`src/rtl/sdp_ram_pkg.sv`:
```
// Shared types and helpers for the SDP RAM stream reader.
// Optional level reporting in the top is enabled by defining SDP_RD_LEVEL_EN.
package sdp_ram_pkg;

    localparam int unsigned OUT_BUF_DEPTH = 2;

    typedef logic [1:0] buf_cnt_t;

    // Modular pointer difference, masked to a pointer of w bits (wrap bit included).
    function automatic logic [31:0] ptr_used(input logic [31:0] wr, input logic [31:0] rd,
                                             input int unsigned w);
        logic [31:0] mask;
        mask = (32'd1 << w) - 32'd1;
        return (wr - rd) & mask;
    endfunction

endpackage

```
`src/rtl/sdp_ram_stream_reader_stream_out_buf.sv`:
```
// Two-entry in-order register buffer: head register drives the stream directly.
module stream_out_buf
    import sdp_ram_pkg::*;
#(
    parameter int unsigned P_DATA_WIDTH = 8
) (
    input  logic                    clk_i,
    input  logic                    rst_i,
    input  logic                    push_i,
    input  logic [P_DATA_WIDTH-1:0] push_data_i,
    input  logic                    pop_i,
    output logic [P_DATA_WIDTH-1:0] data_o,
    output logic                    valid_o,
    output buf_cnt_t                cnt_o
);

    logic [P_DATA_WIDTH-1:0] head_q, head_d;
    logic [P_DATA_WIDTH-1:0] tail_q, tail_d;
    buf_cnt_t                cnt_q, cnt_d;

    always_comb begin
        head_d = head_q;
        tail_d = tail_q;
        cnt_d  = cnt_q;
        case ({push_i, pop_i})
            2'b10: begin
                if (cnt_q == 2'd0) begin
                    head_d = push_data_i;
                end else begin
                    tail_d = push_data_i;
                end
                cnt_d = cnt_q + 2'd1;
            end
            2'b01: begin
                head_d = tail_q;
                cnt_d  = cnt_q - 2'd1;
            end
            2'b11: begin
                // Count is unchanged; the new word lands behind whatever remains.
                if (cnt_q == 2'd2) begin
                    head_d = tail_q;
                    tail_d = push_data_i;
                end else begin
                    head_d = push_data_i;
                end
            end
            default: ;
        endcase
    end

    always_ff @(posedge clk_i or posedge rst_i) begin
        if (rst_i) begin
            head_q <= '0;
            tail_q <= '0;
            cnt_q  <= '0;
        end else begin
            head_q <= head_d;
            tail_q <= tail_d;
            cnt_q  <= cnt_d;
        end
    end

    assign data_o  = head_q;
    assign valid_o = (cnt_q != 2'd0);
    assign cnt_o   = cnt_q;

endmodule

```
`src/rtl/sdp_ram_stream_reader.sv`:
```
// Read-side controller for the sync FIFO's SDP RAM; hides 1-cycle read latency.
// Define SDP_RD_LEVEL_EN to add the registered level_o output.
module sdp_ram_stream_reader
    import sdp_ram_pkg::*;
#(
    parameter int unsigned P_DATA_WIDTH = 8,
    parameter int unsigned P_ADDR_WIDTH = 4
) (
    input  logic                    clk_i,
    input  logic                    rst_i,
    input  logic [P_ADDR_WIDTH:0]   wr_ptr_i,
    output logic [P_ADDR_WIDTH:0]   rd_ptr_o,
    output logic                    ram_rd_o,
    output logic [P_ADDR_WIDTH-1:0] ram_addr_rd_o,
    input  logic [P_DATA_WIDTH-1:0] ram_data_rd_i,
    output logic [P_DATA_WIDTH-1:0] data_o,
    output logic                    valid_o,
    input  logic                    ready_i
`ifdef SDP_RD_LEVEL_EN
    ,
    output logic [P_ADDR_WIDTH+1:0] level_o
`endif
);

    logic [P_ADDR_WIDTH:0] rd_ptr_q, rd_ptr_d;
    logic                  inflight_q;
    logic                  ram_empty;
    logic                  pop;
    logic                  issue;
    logic [2:0]            occ;
    buf_cnt_t              buf_cnt;

    assign ram_empty = (wr_ptr_i == rd_ptr_q);
    assign pop       = valid_o && ready_i;

    // Words held downstream of the RAM once this cycle's pop has left.
    assign occ   = {1'b0, buf_cnt} + {2'b00, inflight_q} - {2'b00, pop};
    assign issue = !rst_i && !ram_empty && (occ <= 3'd1);

    always_comb begin
        rd_ptr_d = rd_ptr_q;
        if (issue) begin
            rd_ptr_d = rd_ptr_q + {{P_ADDR_WIDTH{1'b0}}, 1'b1};
        end
    end

    always_ff @(posedge clk_i or posedge rst_i) begin
        if (rst_i) begin
            rd_ptr_q   <= '0;
            inflight_q <= 1'b0;
        end else begin
            rd_ptr_q   <= rd_ptr_d;
            inflight_q <= issue;
        end
    end

    assign ram_rd_o      = issue;
    assign ram_addr_rd_o = rd_ptr_q[P_ADDR_WIDTH-1:0];
    assign rd_ptr_o      = rd_ptr_q;

    stream_out_buf #(
        .P_DATA_WIDTH(P_DATA_WIDTH)
    ) u_out_buf (
        .clk_i      (clk_i),
        .rst_i      (rst_i),
        .push_i     (inflight_q),
        .push_data_i(ram_data_rd_i),
        .pop_i      (pop),
        .data_o     (data_o),
        .valid_o    (valid_o),
        .cnt_o      (buf_cnt)
    );

`ifdef SDP_RD_LEVEL_EN
    logic [31:0]           level_sum;
    logic [P_ADDR_WIDTH+1:0] level_q;

    assign level_sum = ptr_used({{(31 - P_ADDR_WIDTH) {1'b0}}, wr_ptr_i},
                                {{(31 - P_ADDR_WIDTH) {1'b0}}, rd_ptr_q}, P_ADDR_WIDTH + 1)
                     + {31'd0, inflight_q} + {30'd0, buf_cnt};

    always_ff @(posedge clk_i or posedge rst_i) begin
        if (rst_i) begin
            level_q <= '0;
        end else begin
            level_q <= level_sum[P_ADDR_WIDTH+1:0];
        end
    end

    assign level_o = level_q;
`endif

endmodule

```
`config.mk`:
```
export PLATFORM = asap7
export DESIGN_NAME = sdp_ram_stream_reader
export DESIGN_NICKNAME = d
export VERILOG_FILES = /design/src/rtl/sdp_ram_pkg.sv /design/src/rtl/sdp_ram_stream_reader_stream_out_buf.sv /design/src/rtl/sdp_ram_stream_reader.sv
export SDC_FILE = /design/constraint.sdc
export NUM_CORES = 1
export LEC_CHECK = 0
export BUFFER_PORTS_ARGS = -buffer_cell BUFx4_ASAP7_75t_R
export CAP_MARGIN = 20
export CORE_AREA = 1.5 1.5 6.3 10.1
export CORNER = WC
export CTS_BUF_LIST = BUFx2_ASAP7_75t_R
export DETAILED_ROUTE_END_ITERATION = 12
export DIE_AREA = 0 0 7.8 11.6
export HOLD_SLACK_MARGIN = 12.0
export PLACE_DENSITY = 0.71
export SLEW_MARGIN = 30
export SYNTH_ARGS = -nofsm -noshare
export SYNTH_HDL_FRONTEND = slang
export SYNTH_SLANG_ARGS = --single-unit
```
`constraint.sdc`:
```
# times in ps, capacitances in fF
create_clock -name clk_i -period 530 [get_ports clk_i]
set_input_delay 106 -clock clk_i [delete_from_list [all_inputs] [get_ports clk_i]]
set_output_delay 106 -clock clk_i [all_outputs]
set_load 1 [all_outputs]
```
# Word-level counts from Yosys, hierarchy flattened
# Index checks and enable logic that the tools add are counted.
# word_totals
register_bits,24
in_bits,16
out_inout_bits,19
# op_classes
n_addsub,5
magnitude_cmp,1
eq_ne,8
muxes,7
n_reduce_logical,12
# op_table
op,n
$mux W8,4
$pmux W8 S3,1
$pmux W8 S2,1
$eq A2 B2 Y1 const B,3
$reduce_bool A2 Y1,3
$add A5 B1 Y5 const B,1
$eq A5 B5 Y1,1
$ne A2 B1 Y1 const B,2
$pmux W2 S2,1
$add A2 B1 Y3,1
$le A3 B1 Y1 const B,1
$logic_and A1 B1 Y1,3
$reduce_and A3 Y1,1
$reduce_bool A3 Y1,1
$sub A3 B1 Y3,1
$add A2 B1 Y2 const B,1
$eq A2 B1 Y1 const B,1
$logic_not A1 Y1,2
$logic_not A2 Y1,1
$ne A2 B2 Y1 const B,1
$reduce_and A2 Y1,1
$sub A2 B1 Y2 const B,1

# Logic depth before layout (Yosys ltp)
# Gate-level depths: netlist of run 1.
# logic_depth
word_depth,5
ltp_mapped,7

# Hierarchy
# A second synthesis of run 1 with hierarchy kept.
# hier_totals
cells_unflattened,145
hier_area_um2,21.112
# by_module_without_submodules
mod,n_inst,cells_each,area_per_inst_um2,seq_area_each_um2
stream_out_buf,1,95,14.347,6.823
sdp_ram_stream_reader,1,50,6.765,2.274

# Worst setup path before layout of run 1
# OpenSTA, ideal clock, no wires.
# synth_path
path_type,reg-to-reg
start,"register rd_ptr_q[2], in the netlist rd_ptr_o[2]"
end,"register rd_ptr_q[4], in the netlist rd_ptr_o[4]"
setup_time_ps,37.5
arrival_time_ps,365.6
required_time_ps,492.5
slack_ps,126.9
path_stages_with_launch,6
path_buffers,0
synth_period_minus_slack_ps,403.1
cell_sequence,DFFASRHQNx1 > XOR2x2 > AND5x1 > OR4x1 > OR4x1 > XNOR2x1
# synth_via
elab_chain_len,4
word_cells_on_any_way,5
classes_between,add/sub: 1; eq/ne: 1; reduce/logical: 3
# synth_lines
element,line_no,source
from (decl),sdp_ram_stream_reader.sv:25,"logic [P_ADDR_WIDTH:0] rd_ptr_q, rd_ptr_d;"
from (signal assigned),sdp_ram_stream_reader.sv:52,rd_ptr_q <= rd_ptr_d;
"parallel branches: the longest is 4 deep, another holds $add A5 B1 Y5",-,
# Parallel ways; which one is timed is not known.
# A chain may end at the register's enable or synchronous reset.

# Worst setup path in the final report of run 1
# layout_path
start,"register rd_ptr_q[2], in the netlist rd_ptr_o[2]"
end,output port ram_rd_o
# layout_via
elab_chain_len,4
# layout_lines
element,line_no,source
$eq A5 B5 Y1,sdp_ram_stream_reader.sv:33,assign ram_empty = (wr_ptr_i == rd_ptr_q);
$logic_not A1 Y1,sdp_ram_stream_reader.sv:38,assign issue = !rst_i && !ram_empty && (occ <= 3'd1);
$logic_and A1 B1 Y1 (2 in series),sdp_ram_stream_reader.sv:38,
to (decl),sdp_ram_stream_reader.sv:13,"output logic ram_rd_o,"
# Every way passes these cells.

==> run metrics, run 1 <==
launch point of the critical path=rd_ptr_o[2]$_DFFE_PP0P_; worst endpoint data arrival time=between 400 and 500 ps; post-detailed-placement half-perimeter wirelength=284 microns; Critical R2R Launch=u_out_buf.cnt_o[0]$_DFFE_PP0P_; overall fraction of global-route tracks in use=4.89%; register-to-register path setup slack=104 ps; Total Nets Final=200; Worst-Skew Late Latency=about 75 ps; netlist area before placement=18.5 sq um; slew at the pin closest to its max-slew limit=117 ps; mean instance size in the synthesized netlist=0.148 sq um; M2 wire length=124 microns; min Tclk post-route=between 500 and 600 ps; cell-internal power=163 uW; floorplan die area=90.5 sq um; number of H-tree levels=1; Logic pwr share=55.6%; highest fanout seen on the critical path=4; Synth Warn #=1; vias after detailed routing=1,300; Reg2Reg Capture Point=u_out_buf.tail_q[3]$_DFFE_PP0P_; maximum clock skew at final layout=9.59 ps; fraction of layout cells with a size suffix above 1=42.1%; CTS Hold Buffers Added=0; Num Clock Sinks=24; critical path class=reg -> out; share of the core filled with cells in the final layout=62.3%; largest net degree at the start of global routing=18; antenna fix cells=0; layout overhead on the synthesized area=33.6%; area of the placeable core=39.8 sq um; Starting Density=46.6%; residual antenna-violating net count after detailed routing=0; NetSw=87.3 uW; weighted congestion reported at the end of routability-driven placement=0.505; Sum Neg Setup Slack=0 ps; M4 wire length=between 30 and 40 microns; Yosys cell types=21; Routed WL per cell=1.47 microns; Hold Vio Cnt, Final=0; total DRC errors in the routed layout=0; CTS tree=built; chip width=7.80 microns; Worst Setup Start Kind=flop; number of buffers on the longest clock path=2; max_cap viols=0; Final setup violation count=0; count of standard-cell rows=31; type of element capturing the critical path=output pin; vias in the first global route=1,269; DRC marker count from the first detailed-route iteration=36; Filler Cell Count=220; sequential share of power=37.1%; outcome=finished, final reports clean; M3 WL=188 microns; number of ports placed on the die boundary=35; final slew viol count=0; grt total ovfl=0; total routed wirelength=between 300 and 400 microns; power density over the cells=approximately 10,000 nW/um^2; Worst Reg-to-Reg Cells=7; clock-pin transition on the worst setup and hold timing paths=68 ps; worst endpoint required time=424 ps; clock network fraction of total power=7.3%; final worst-path cycle share=95.8%; DR pass1 iterations=2; Clock Tree Root=BUFx2; RSZ-0062 raised after global routing=false; switching share of total power=a little over a third; sequential share of the synthesized area=roughly half; cells after synthesis=125; Num CTS Buffers=3; maximum clock frequency=1.97 GHz; min-delay worst type=in -> async; global-route wire length before repair=~580 microns; synthesis-stage register bit count=24; total leakage power=around 0.22 uW; Design Power=250 uW; worst slew slack as a fraction of its limit=63.6%; worst ir drop on vdd=roughly 3.2 mV; average vias per placed instance=between 5 and 6; vertical die dimension=~12 microns; IO Port Bufs=34
[critical path, stage by stage, from the launching register on]
cell         delay (ps)
DFFASRHQNx1         123
XOR2x2               62
AND4x1               45
INVx1                18
OA21x2               39
BUFx4                41
[logic make-up after synthesis]
family | Yosys count | synth area share [%]
AO/OA/AOI/OAI | 37 | 20.4
AND/OR/NAND/NOR | 28 | 14.0
buffers and inverters | 26 | 8.33
flip-flops | 24 | 49.1
XOR/XNOR | 9 | 7.94
other | 1 | 0.236
[Yosys cell counts]
| cell type | n | area [sq um] |
|---|---|---|
| DFFASRHQNx1 | 24 | 9.10 |
| INVx1 | 17 | 0.744 |
| NAND2x1 | 17 | 1.49 |
| OA21x2 | 14 | 1.43 |
| AO21x1 | 11 | 0.962 |
| OA211x2 | 9 | 1.05 |
| BUFx2 | 7 | 0.510 |
| XOR2x2 | 5 | 0.802 |
| OR4x1 | 3 | 0.306 |
| AND2x2 | 2 | 0.175 |
| BUFx6f | 2 | 0.292 |
| OAI21x1 | 2 | 0.233 |
| OR3x1 | 2 | 0.175 |
| XNOR2x1 | 2 | 0.350 |
| XNOR2x2 | 2 | 0.321 |
| AND4x1 | 1 | 0.102 |
| AND5x1 | 1 | 0.117 |
| AOI21x1 | 1 | 0.117 |
| NAND2x2 | 1 | 0.146 |
| NOR2x1 | 1 | 0.0875 |
| TIEHIx1 | 1 | 0.0437 |
[flip-flops by register name, indices dropped and copies added, names as in the netlist]
signal / cells
u_out_buf.tail_q: 8
inflight_q: 1
rd_ptr_o: 5
u_out_buf.cnt_o: 2
u_out_buf.data_o: 8
[power groups by stage]
stage                     clock [uW]  sequential (uW)  combinational [uW]
after CTS                       18.6             94.2                 135
after global placement             0             95.0                 132
after global routing            19.5             94.2                 147
after detailed placement           0             95.5                 134
after floorplan                    0             91.8                 102
final                           18.2             92.8                 139
[worst max path at each step]
| stage | to | slack (ps) | cells after the start |
|---|---|---|---|
| 2_1_floorplan | rd_ptr_o[4]$_DFFE_PP0P_ | 127 | 5 |
| 3_3_place_gp | ram_rd_o | 92 | 6 |
| 3_5_place_dp | ram_rd_o | 90 | 6 |
| 4_1_cts | ram_rd_o | 8 | 5 |
| 5_1_grt | ram_rd_o | 11 | 5 |
| 6_report | ram_rd_o | 22 | 5 |
[stage by stage]
stage	instance area, sq um	setup WS [ps]	hold slack, ps	std cells
2_1_floorplan	19.6	127	104	148
3_3_place_gp	24.1	92.1	102	236
3_5_place_dp	24.1	90.1	103	236
4_1_cts	24.4	7.57	57.3	240
5_1_grt	24.8	10.9	60.3	245
6_report	24.8	22.3	58.5	245
[what timing repair did]
action,4_1_cts,5_1_grt
endpoints found under the setup margin,0,1
setup buffers,0,3
gates resized for setup,0,0
[per-layer routing]
| metal | track usage [%] | part of all wire (%) |
|---|---|---|
| M7 | 0 | 0 |
| M6 | 0 | 0 |
| M5 | 1.69 | 3.3 |
| M4 | 2.18 | 9.7 |
| M3 | 10.5 | 52 |
| M2 | 9.38 | 34 |
[cell type report]
class | count | area [sq um] | area share [%]
tap | 62 | 1.81 | 7.29
clock inverter | 1 | 0.0729 | 0.294
timing repair buffer | 40 | 3.94 | 15.9
clock buffer | 3 | 0.219 | 0.882
tie | 24 | 1.05 | 4.24
inverter | 17 | 0.744 | 3.00
sequential | 24 | 9.10 | 36.7
multi-input combinational | 74 | 7.86 | 31.7
[cells in the final DEF, fill, tap and decap left out]
cell type / Yosys / layout
OA21x2: 14 / 14
OA211x2: 9 / 9
OAI21x1: 2 / 2
NAND2x2: 1 / 1
TIEHIx1: 1 / 24
AOI21x1: 1 / 1
BUFx3: 0 / 2
DFFASRHQNx1: 24 / 24
AND2x2: 2 / 2
XOR2x2: 5 / 5
NAND2x1: 17 / 17
OR4x1: 3 / 3
INVx3: 0 / 1
AO21x1: 11 / 11
XNOR2x1: 2 / 2
INVx1: 17 / 17
BUFx2: 7 / 7
AND4x1: 1 / 1
AND5x1: 1 / 1
BUFx4: 0 / 34
OR3x1: 2 / 2
XNOR2x2: 2 / 2
NOR2x1: 1 / 1
(Power assumes the default switching activity.)
==> inputs of run 2 (changes only) <==
--- a/config.mk
+++ b/config.mk
@@ -7,11 +7,11 @@
 export LEC_CHECK = 0
 export BUFFER_PORTS_ARGS = -buffer_cell BUFx4_ASAP7_75t_R
 export CAP_MARGIN = 20
-export CORE_AREA = 1.5 1.5 6.3 10.1
+export CORE_AREA = 1 1 5.8 9.6
 export CORNER = WC
 export CTS_BUF_LIST = BUFx2_ASAP7_75t_R
 export DETAILED_ROUTE_END_ITERATION = 12
-export DIE_AREA = 0 0 7.8 11.6
+export DIE_AREA = 0 0 6.8 10.6
 export HOLD_SLACK_MARGIN = 12.0
 export PLACE_DENSITY = 0.71
 export SLEW_MARGIN = 30
==> constraint.sdc (replaced) <==
# times in ps, capacitances in fF
create_clock -name clk_i -period 630 [get_ports clk_i]
set_input_delay 126 -clock clk_i [delete_from_list [all_inputs] [get_ports clk_i]]
set_output_delay 126 -clock clk_i [all_outputs]
set_load 1 [all_outputs]
==> run 2 against run 1 <==
Effect of this change: sequential power shrank 15%; critical path depth unchanged; register-to-register slack better by 100 ps; design area shrank 1.9%; total power shrank 19%; flip-flop and latch count stayed put; global-route usage up 1.1 points; cell count down 2.4%; worst hold slack improved by 27 ps; count of clock-buffer cells in the layout unchanged; highest routed layer unchanged.
==> run metrics, run 2 (synthesized netlist as in run 1, its figures left out) <==
outcome=finished, final reports clean; Hold Vio Cnt, Final=0 (unchanged); residual antenna-violating net count after detailed routing=0 (unchanged); Worst Reg-to-Reg Cells=5 (-2); highest fanout seen on the critical path=5 (+1); min Tclk post-route=538 ps; most frequent cells in the layout=34 x BUFx4, 24 x DFFASRHQNx1, 24 x TIEHIx1, 17 x INVx1, 17 x NAND2x1; CTS Hold Buffers Added=0 (unchanged); DRC marker count from the first detailed-route iteration=28 (-22%); number of H-tree levels=1 (unchanged); maximum clock frequency=roughly 1.9 GHz; vertical die dimension=10.6 microns (-8.6%); register-to-register path setup slack=207 ps (+103 ps); RSZ-0062 raised after global routing=false; Crit path max-delay family=flip-flops; type of element capturing the critical path=output pin; min-delay worst type=in -> async; overall fraction of global-route tracks in use=6.04% (+1.1 points); worst slew slack as a fraction of its limit=35.7% (-28 points); antenna fix cells=0 (unchanged); max_cap viols=0 (unchanged); worst hold-check slack=85.9 ps (+27.5 ps); largest net degree at the start of global routing=17 (-1); Num Clock Sinks=24 (unchanged); Critical R2R Launch=rd_ptr_o[2]$_DFFE_PP0P_; grt total ovfl=0 (unchanged); chip width=6.80 microns (-13%); CTS tree=built; setup repair bufs after CTS=0 (unchanged); Worst-Skew Late Latency=70 ps (-5 ps); layout overhead on the synthesized area=31.1%; launch point of the critical path=rd_ptr_o[2]$_DFFE_PP0P_; Total Nets Final=195 (-2.5%); share of the core filled with cells in the final layout=61.1% (-1.2 points); floorplan die area=72.1 sq um (-20%); Final setup violation count=0 (unchanged); minimum setup slack after placement=148 ps (+58.2 ps); vias in the first global route=1,322 (+4.2%); Sum Neg Setup Slack=0 ps (unchanged); count of standard-cell rows=31 (unchanged); post-cts sizing count=0 (unchanged); Reg2Reg Capture Point=rd_ptr_o[4]$_DFFE_PP0P_; final worst-path cycle share=85.3%; Max stage delay cell, worst path=DFFASRHQNx1; Num CTS Buffers=3 (unchanged); total routed wirelength=320 microns (-11%); worst ir drop on vdd=2.75 mV (-15%); post-detailed-placement half-perimeter wirelength=262 microns (-7.9%); clock-pin transition on the worst setup and hold timing paths=58 ps (-10 ps); Worst Setup Start Kind=flop; maximum clock skew at final layout=6.13 ps (-3.45 ps); worst endpoint required time=504 ps (+80 ps); worst stage delay on the critical path=131 ps (+9 ps); vias after detailed routing=1,244 (-4.3%); average vias per placed instance=5.21 (-1.9%); DR pass1 iterations=3 (+1); Starting Density=46.6% (unchanged); Routed WL per cell=1.34 microns (-9.1%); weighted congestion reported at the end of routability-driven placement=0.496 (-1.7%); area of the placeable core=39.8 sq um (unchanged); IO Port Bufs=34 (unchanged); global-route wire length before repair=550 microns (-4.7%); number of ports placed on the die boundary=35 (unchanged); chain of cells forming the critical path=XOR2x2 > AND4x1 > INVx1 > OA21x2 > BUFx4; leading cell type in the layout, fill and taps excluded=BUFx4; Clock Tree Root=BUFx2; post-layout worst setup margin=92.3 ps (+70.0 ps); power density over the cells=8370 nW/um^2 (-17%); final slew viol count=0 (unchanged); Crit path depth=5 (unchanged); slew at the pin closest to its max-slew limit=206 ps (+89.1 ps); fraction of layout cells with a size suffix above 1=40.1% (-2.0 points); total leakage power=0.210 uW (-3.5%); Critical Path Sink=ram_rd_o; critical path class=reg -> out; worst path bufs/invs=2 (unchanged); worst endpoint data arrival time=412 ps (+10 ps); number of buffers on the longest clock path=2 (unchanged); Design Power=203 uW (-19%); total DRC errors in the routed layout=0 (unchanged)
==> run 2: cell types whose count changed in the layout (fill, tap and decap cells not counted), sizes merged <==
cell / delta
BUF: -5
INV: -1
==> run 2: area by class of cell <==
cell class	instances	area, sq um
inverters	17	0.744
multi-input cells	74	7.86
fillers	231	15.5
well taps	62	1.81
repair buffers	35	3.54
tie cells	24	1.05
flip-flops and latches	24	9.10
clock buffers	3	0.219
==> run 2: how the worst min path moves through the flow <==
stage / startpoint / to / cells after the start
4_1_cts: rst_i / rd_ptr_o[0]$_DFFE_PP0P_ / 2
3_5_place_dp: u_out_buf.data_o[3]$_DFFE_PP0P_ / u_out_buf.data_o[3]$_DFFE_PP0P_ / 2
5_1_grt: ram_data_rd_i[6] / u_out_buf.tail_q[6]$_DFFE_PP0P_ / 2
2_1_floorplan: u_out_buf.tail_q[0]$_DFFE_PP0P_ / u_out_buf.tail_q[0]$_DFFE_PP0P_ / 2
3_3_place_gp: u_out_buf.data_o[3]$_DFFE_PP0P_ / u_out_buf.data_o[3]$_DFFE_PP0P_ / 2
6_report: rst_i / rd_ptr_o[0]$_DFFE_PP0P_ / 2
==> run 2: power breakdown <==
part	internal, uW	switching, uW
clock network	3.87	9.60
registers	63.1	16.0
logic	66.2	44.5
total	133	70.1
==> run 2: layer usage <==
layer	routed length [microns]	GRT usage, %	part of all wire, %
M5	14	2.59	4.4
M2	107	11.5	33
M7	0	0	0
M6	0	0	0
M4	24	2.57	7.5
M3	174	12.8	54
==> run 2: metrics by stage <==
step                      instances  area (sq um)
after detailed placement        236          24.1
after global placement          236          24.1
final                           239          24.3
after global routing            239          24.3
after floorplan                 148          19.6
after CTS                       239          24.3
==> inputs of run 3 (changes only) <==
--- a/config.mk
+++ b/config.mk
@@ -7,13 +7,13 @@
 export LEC_CHECK = 0
 export BUFFER_PORTS_ARGS = -buffer_cell BUFx4_ASAP7_75t_R
 export CAP_MARGIN = 20
-export CORE_AREA = 1 1 5.8 9.6
+export CORE_AREA = 1 1 6.7 11
 export CORNER = WC
 export CTS_BUF_LIST = BUFx2_ASAP7_75t_R
 export DETAILED_ROUTE_END_ITERATION = 12
-export DIE_AREA = 0 0 6.8 10.6
+export DIE_AREA = 0 0 7.7 12
 export HOLD_SLACK_MARGIN = 12.0
-export PLACE_DENSITY = 0.71
+export PLACE_DENSITY = 0.55
 export SLEW_MARGIN = 30
 export SYNTH_ARGS = -nofsm -noshare
 export SYNTH_HDL_FRONTEND = slang
==> run 3 against run 2 <==
Effect of this change: worst hold slack better by 1.7 ps; critical endpoint unchanged; maximum frequency shrank 0.17%; global-route usage decreased by 1.2 points; clock skew up 1.4 ps; via count is 2.1% higher.
==> run metrics, run 3 (synthesized netlist as in run 1, its figures left out) <==
IO Port Bufs=34 (unchanged); setup repair bufs after CTS=0 (unchanged); average vias per placed instance=5.04 (-3.2%); chip width=7.70 microns (+13%); critical path class=reg -> out; final slew viol count=0 (unchanged); antenna fix cells=0 (unchanged); vias in the first global route=1,253 (-5.2%); DR pass1 iterations=3 (unchanged); Total Nets Final=197 (+1.0%); number of H-tree levels=1 (unchanged); Num Clock Sinks=24 (unchanged); maximum clock skew at final layout=7.49 ps (+1.35 ps); number of buffers on the longest clock path=2 (unchanged); CTS tree=built; M2 wire length=122 microns (+14%); floorplan die area=92.4 sq um (+28%); M4 wire length=28 microns (+17%); highest fanout seen on the critical path=5 (unchanged); Hold Vio Cnt, Final=0 (unchanged); worst slew slack as a fraction of its limit=54.7% (+19 points); max_cap viols=0 (unchanged); Sum Neg Setup Slack=0 ps (unchanged); Worst-Skew Late Latency=73 ps (+3 ps); overall fraction of global-route tracks in use=4.85% (-1.2 points); Final Instance Count excl. Fillers=252 (+5.4%); count of standard-cell rows=36 (+16%); worst endpoint data arrival time=413 ps (about the same); Routed WL per cell=1.39 microns (+3.7%); outcome=finished, final reports clean; Max stage delay cell, worst path=DFFASRHQNx1; power density over the cells=8340 nW/um^2 (-0.35%); final worst-path cycle share=85.5% (+0.15 points); vertical die dimension=12 microns (+13%); min-delay worst type=in -> reg; register-to-register path setup slack=196 ps (-10 ps); chain of cells forming the critical path=XOR2x2 > AND4x1 > INVx1 > OA21x2 > BUFx4; weighted congestion reported at the end of routability-driven placement=0.526 (+6.1%); layout overhead on the synthesized area=34.0%; worst stage delay on the critical path=132 ps (about the same); Clock Tree Root=BUFx2; total DRC errors in the routed layout=0 (unchanged); worst path bufs/invs=2 (unchanged); Worst Setup Start Kind=flop; worst ir drop on vdd=3.42 mV (+24%); total leakage power=0.214 uW (+1.9%); vias after detailed routing=1,270 (+2.1%); Num CTS Buffers=3 (unchanged); fraction of layout cells with a size suffix above 1=41.1% (+1.0 points); slew at the pin closest to its max-slew limit=145 ps (-60.8 ps); post-cts sizing count=0 (unchanged); DRC marker count from the first detailed-route iteration=26 (-7.1%); area of the placeable core=55.1 sq um (+39%); Starting Density=33.7% (-13 points); M3 WL=189 microns (+8.6%); min Tclk post-route=539 ps (+0.919 ps); maximum clock frequency=1.86 GHz (-0.17%); leading cell type in the layout, fill and taps excluded=BUFx4; post-detailed-placement half-perimeter wirelength=276 microns (+5.4%); CTS Hold Buffers Added=0 (unchanged); clock-pin transition on the worst setup and hold timing paths=64 ps (+7 ps); most frequent cells in the layout=34 x BUFx4, 24 x DFFASRHQNx1, 24 x TIEHIx1, 17 x INVx1, 17 x NAND2x1; residual antenna-violating net count after detailed routing=0 (unchanged); Crit path max-delay family=flip-flops; Placed Instances=246 (+4.2%); number of ports placed on the die boundary=35 (unchanged); global-route wire length before repair=589 microns (+7.1%); largest net degree at the start of global routing=17 (unchanged); RSZ-0062 raised after global routing=false; Final setup violation count=0 (unchanged); type of element capturing the critical path=output pin; total routed wirelength=350 microns (+9.4%); worst endpoint required time=504 ps (about the same); grt total ovfl=0 (unchanged)
-- run 3: cell types whose count changed in the layout (fill, tap and decap cells not counted), sizes merged --
cell | before | now
BUF | 38 | 40
INV | 17 | 18
-- run 3: final timing paths --
path                                                 startpoint                         endpoint  depth (start not counted)
worst min-delay path                           ram_data_rd_i[1]  u_out_buf.tail_q[1]$_DFFE_PP0P_                          2
max in group asynchronous                                 rst_i          rd_ptr_o[1]$_DFFE_PP0P_                          3
worst min register to register  u_out_buf.data_o[2]$_DFFE_PP0P_  u_out_buf.data_o[2]$_DFFE_PP0P_                          2
worst max-delay path                    rd_ptr_o[2]$_DFFE_PP0P_                         ram_rd_o                          5
worst max register to register   u_out_buf.cnt_o[0]$_DFFE_PP0P_  u_out_buf.tail_q[6]$_DFFE_PP0P_                          7
min in group asynchronous                                 rst_i          rd_ptr_o[0]$_DFFE_PP0P_                          2
-- run 3: final cells by class --
cell class	instances	area [sq um]
Timing Repair Buffer	37	3.72
Sequential cell	24	9.10
Fill cell	310	30.3
Clock buffer	3	0.219
Tie cell	24	1.05
Tap cell	72	2.10
Multi-Input combinational cell	74	7.86
Clock inverter	1	0.0583
Inverter	17	0.744
-- run 3: power by group --
part	total [uW]	switching, uW	internal (uW)
Combinational	113	45.5	67.5
Clock	15.0	10.7	4.22
Sequential	79.0	15.9	63.1
Total	207	72.1	135
-- run 3: metrics by stage --
stage | cell area (sq um) | setup WS [ps] | util, % | power [uW] | hold WS (ps)
5_1_grt | 24.8 | 75.3 | 45.1 | 216 | 81.5
2_1_floorplan | 19.6 | 226 | - | 163 | 104
4_1_cts | 24.7 | 88.5 | 44.8 | 207 | 85.5
6_report | 24.8 | 91.4 | 45.1 | 207 | 87.7
3_3_place_gp | 24.4 | 151 | 44.3 | 191 | 102
3_5_place_dp | 24.4 | 148 | 44.3 | 192 | 102
-- run 3: layer usage --
| metal | track usage (%) | part of all wire [%] |
|---|---|---|
| M4 | 2.07 | 8.0 |
| M2 | 9.75 | 35 |
| M5 | 1.56 | 2.6 |
| M7 | 0 | 0 |
| M3 | 10.2 | 54 |
| M6 | 0 | 0 |
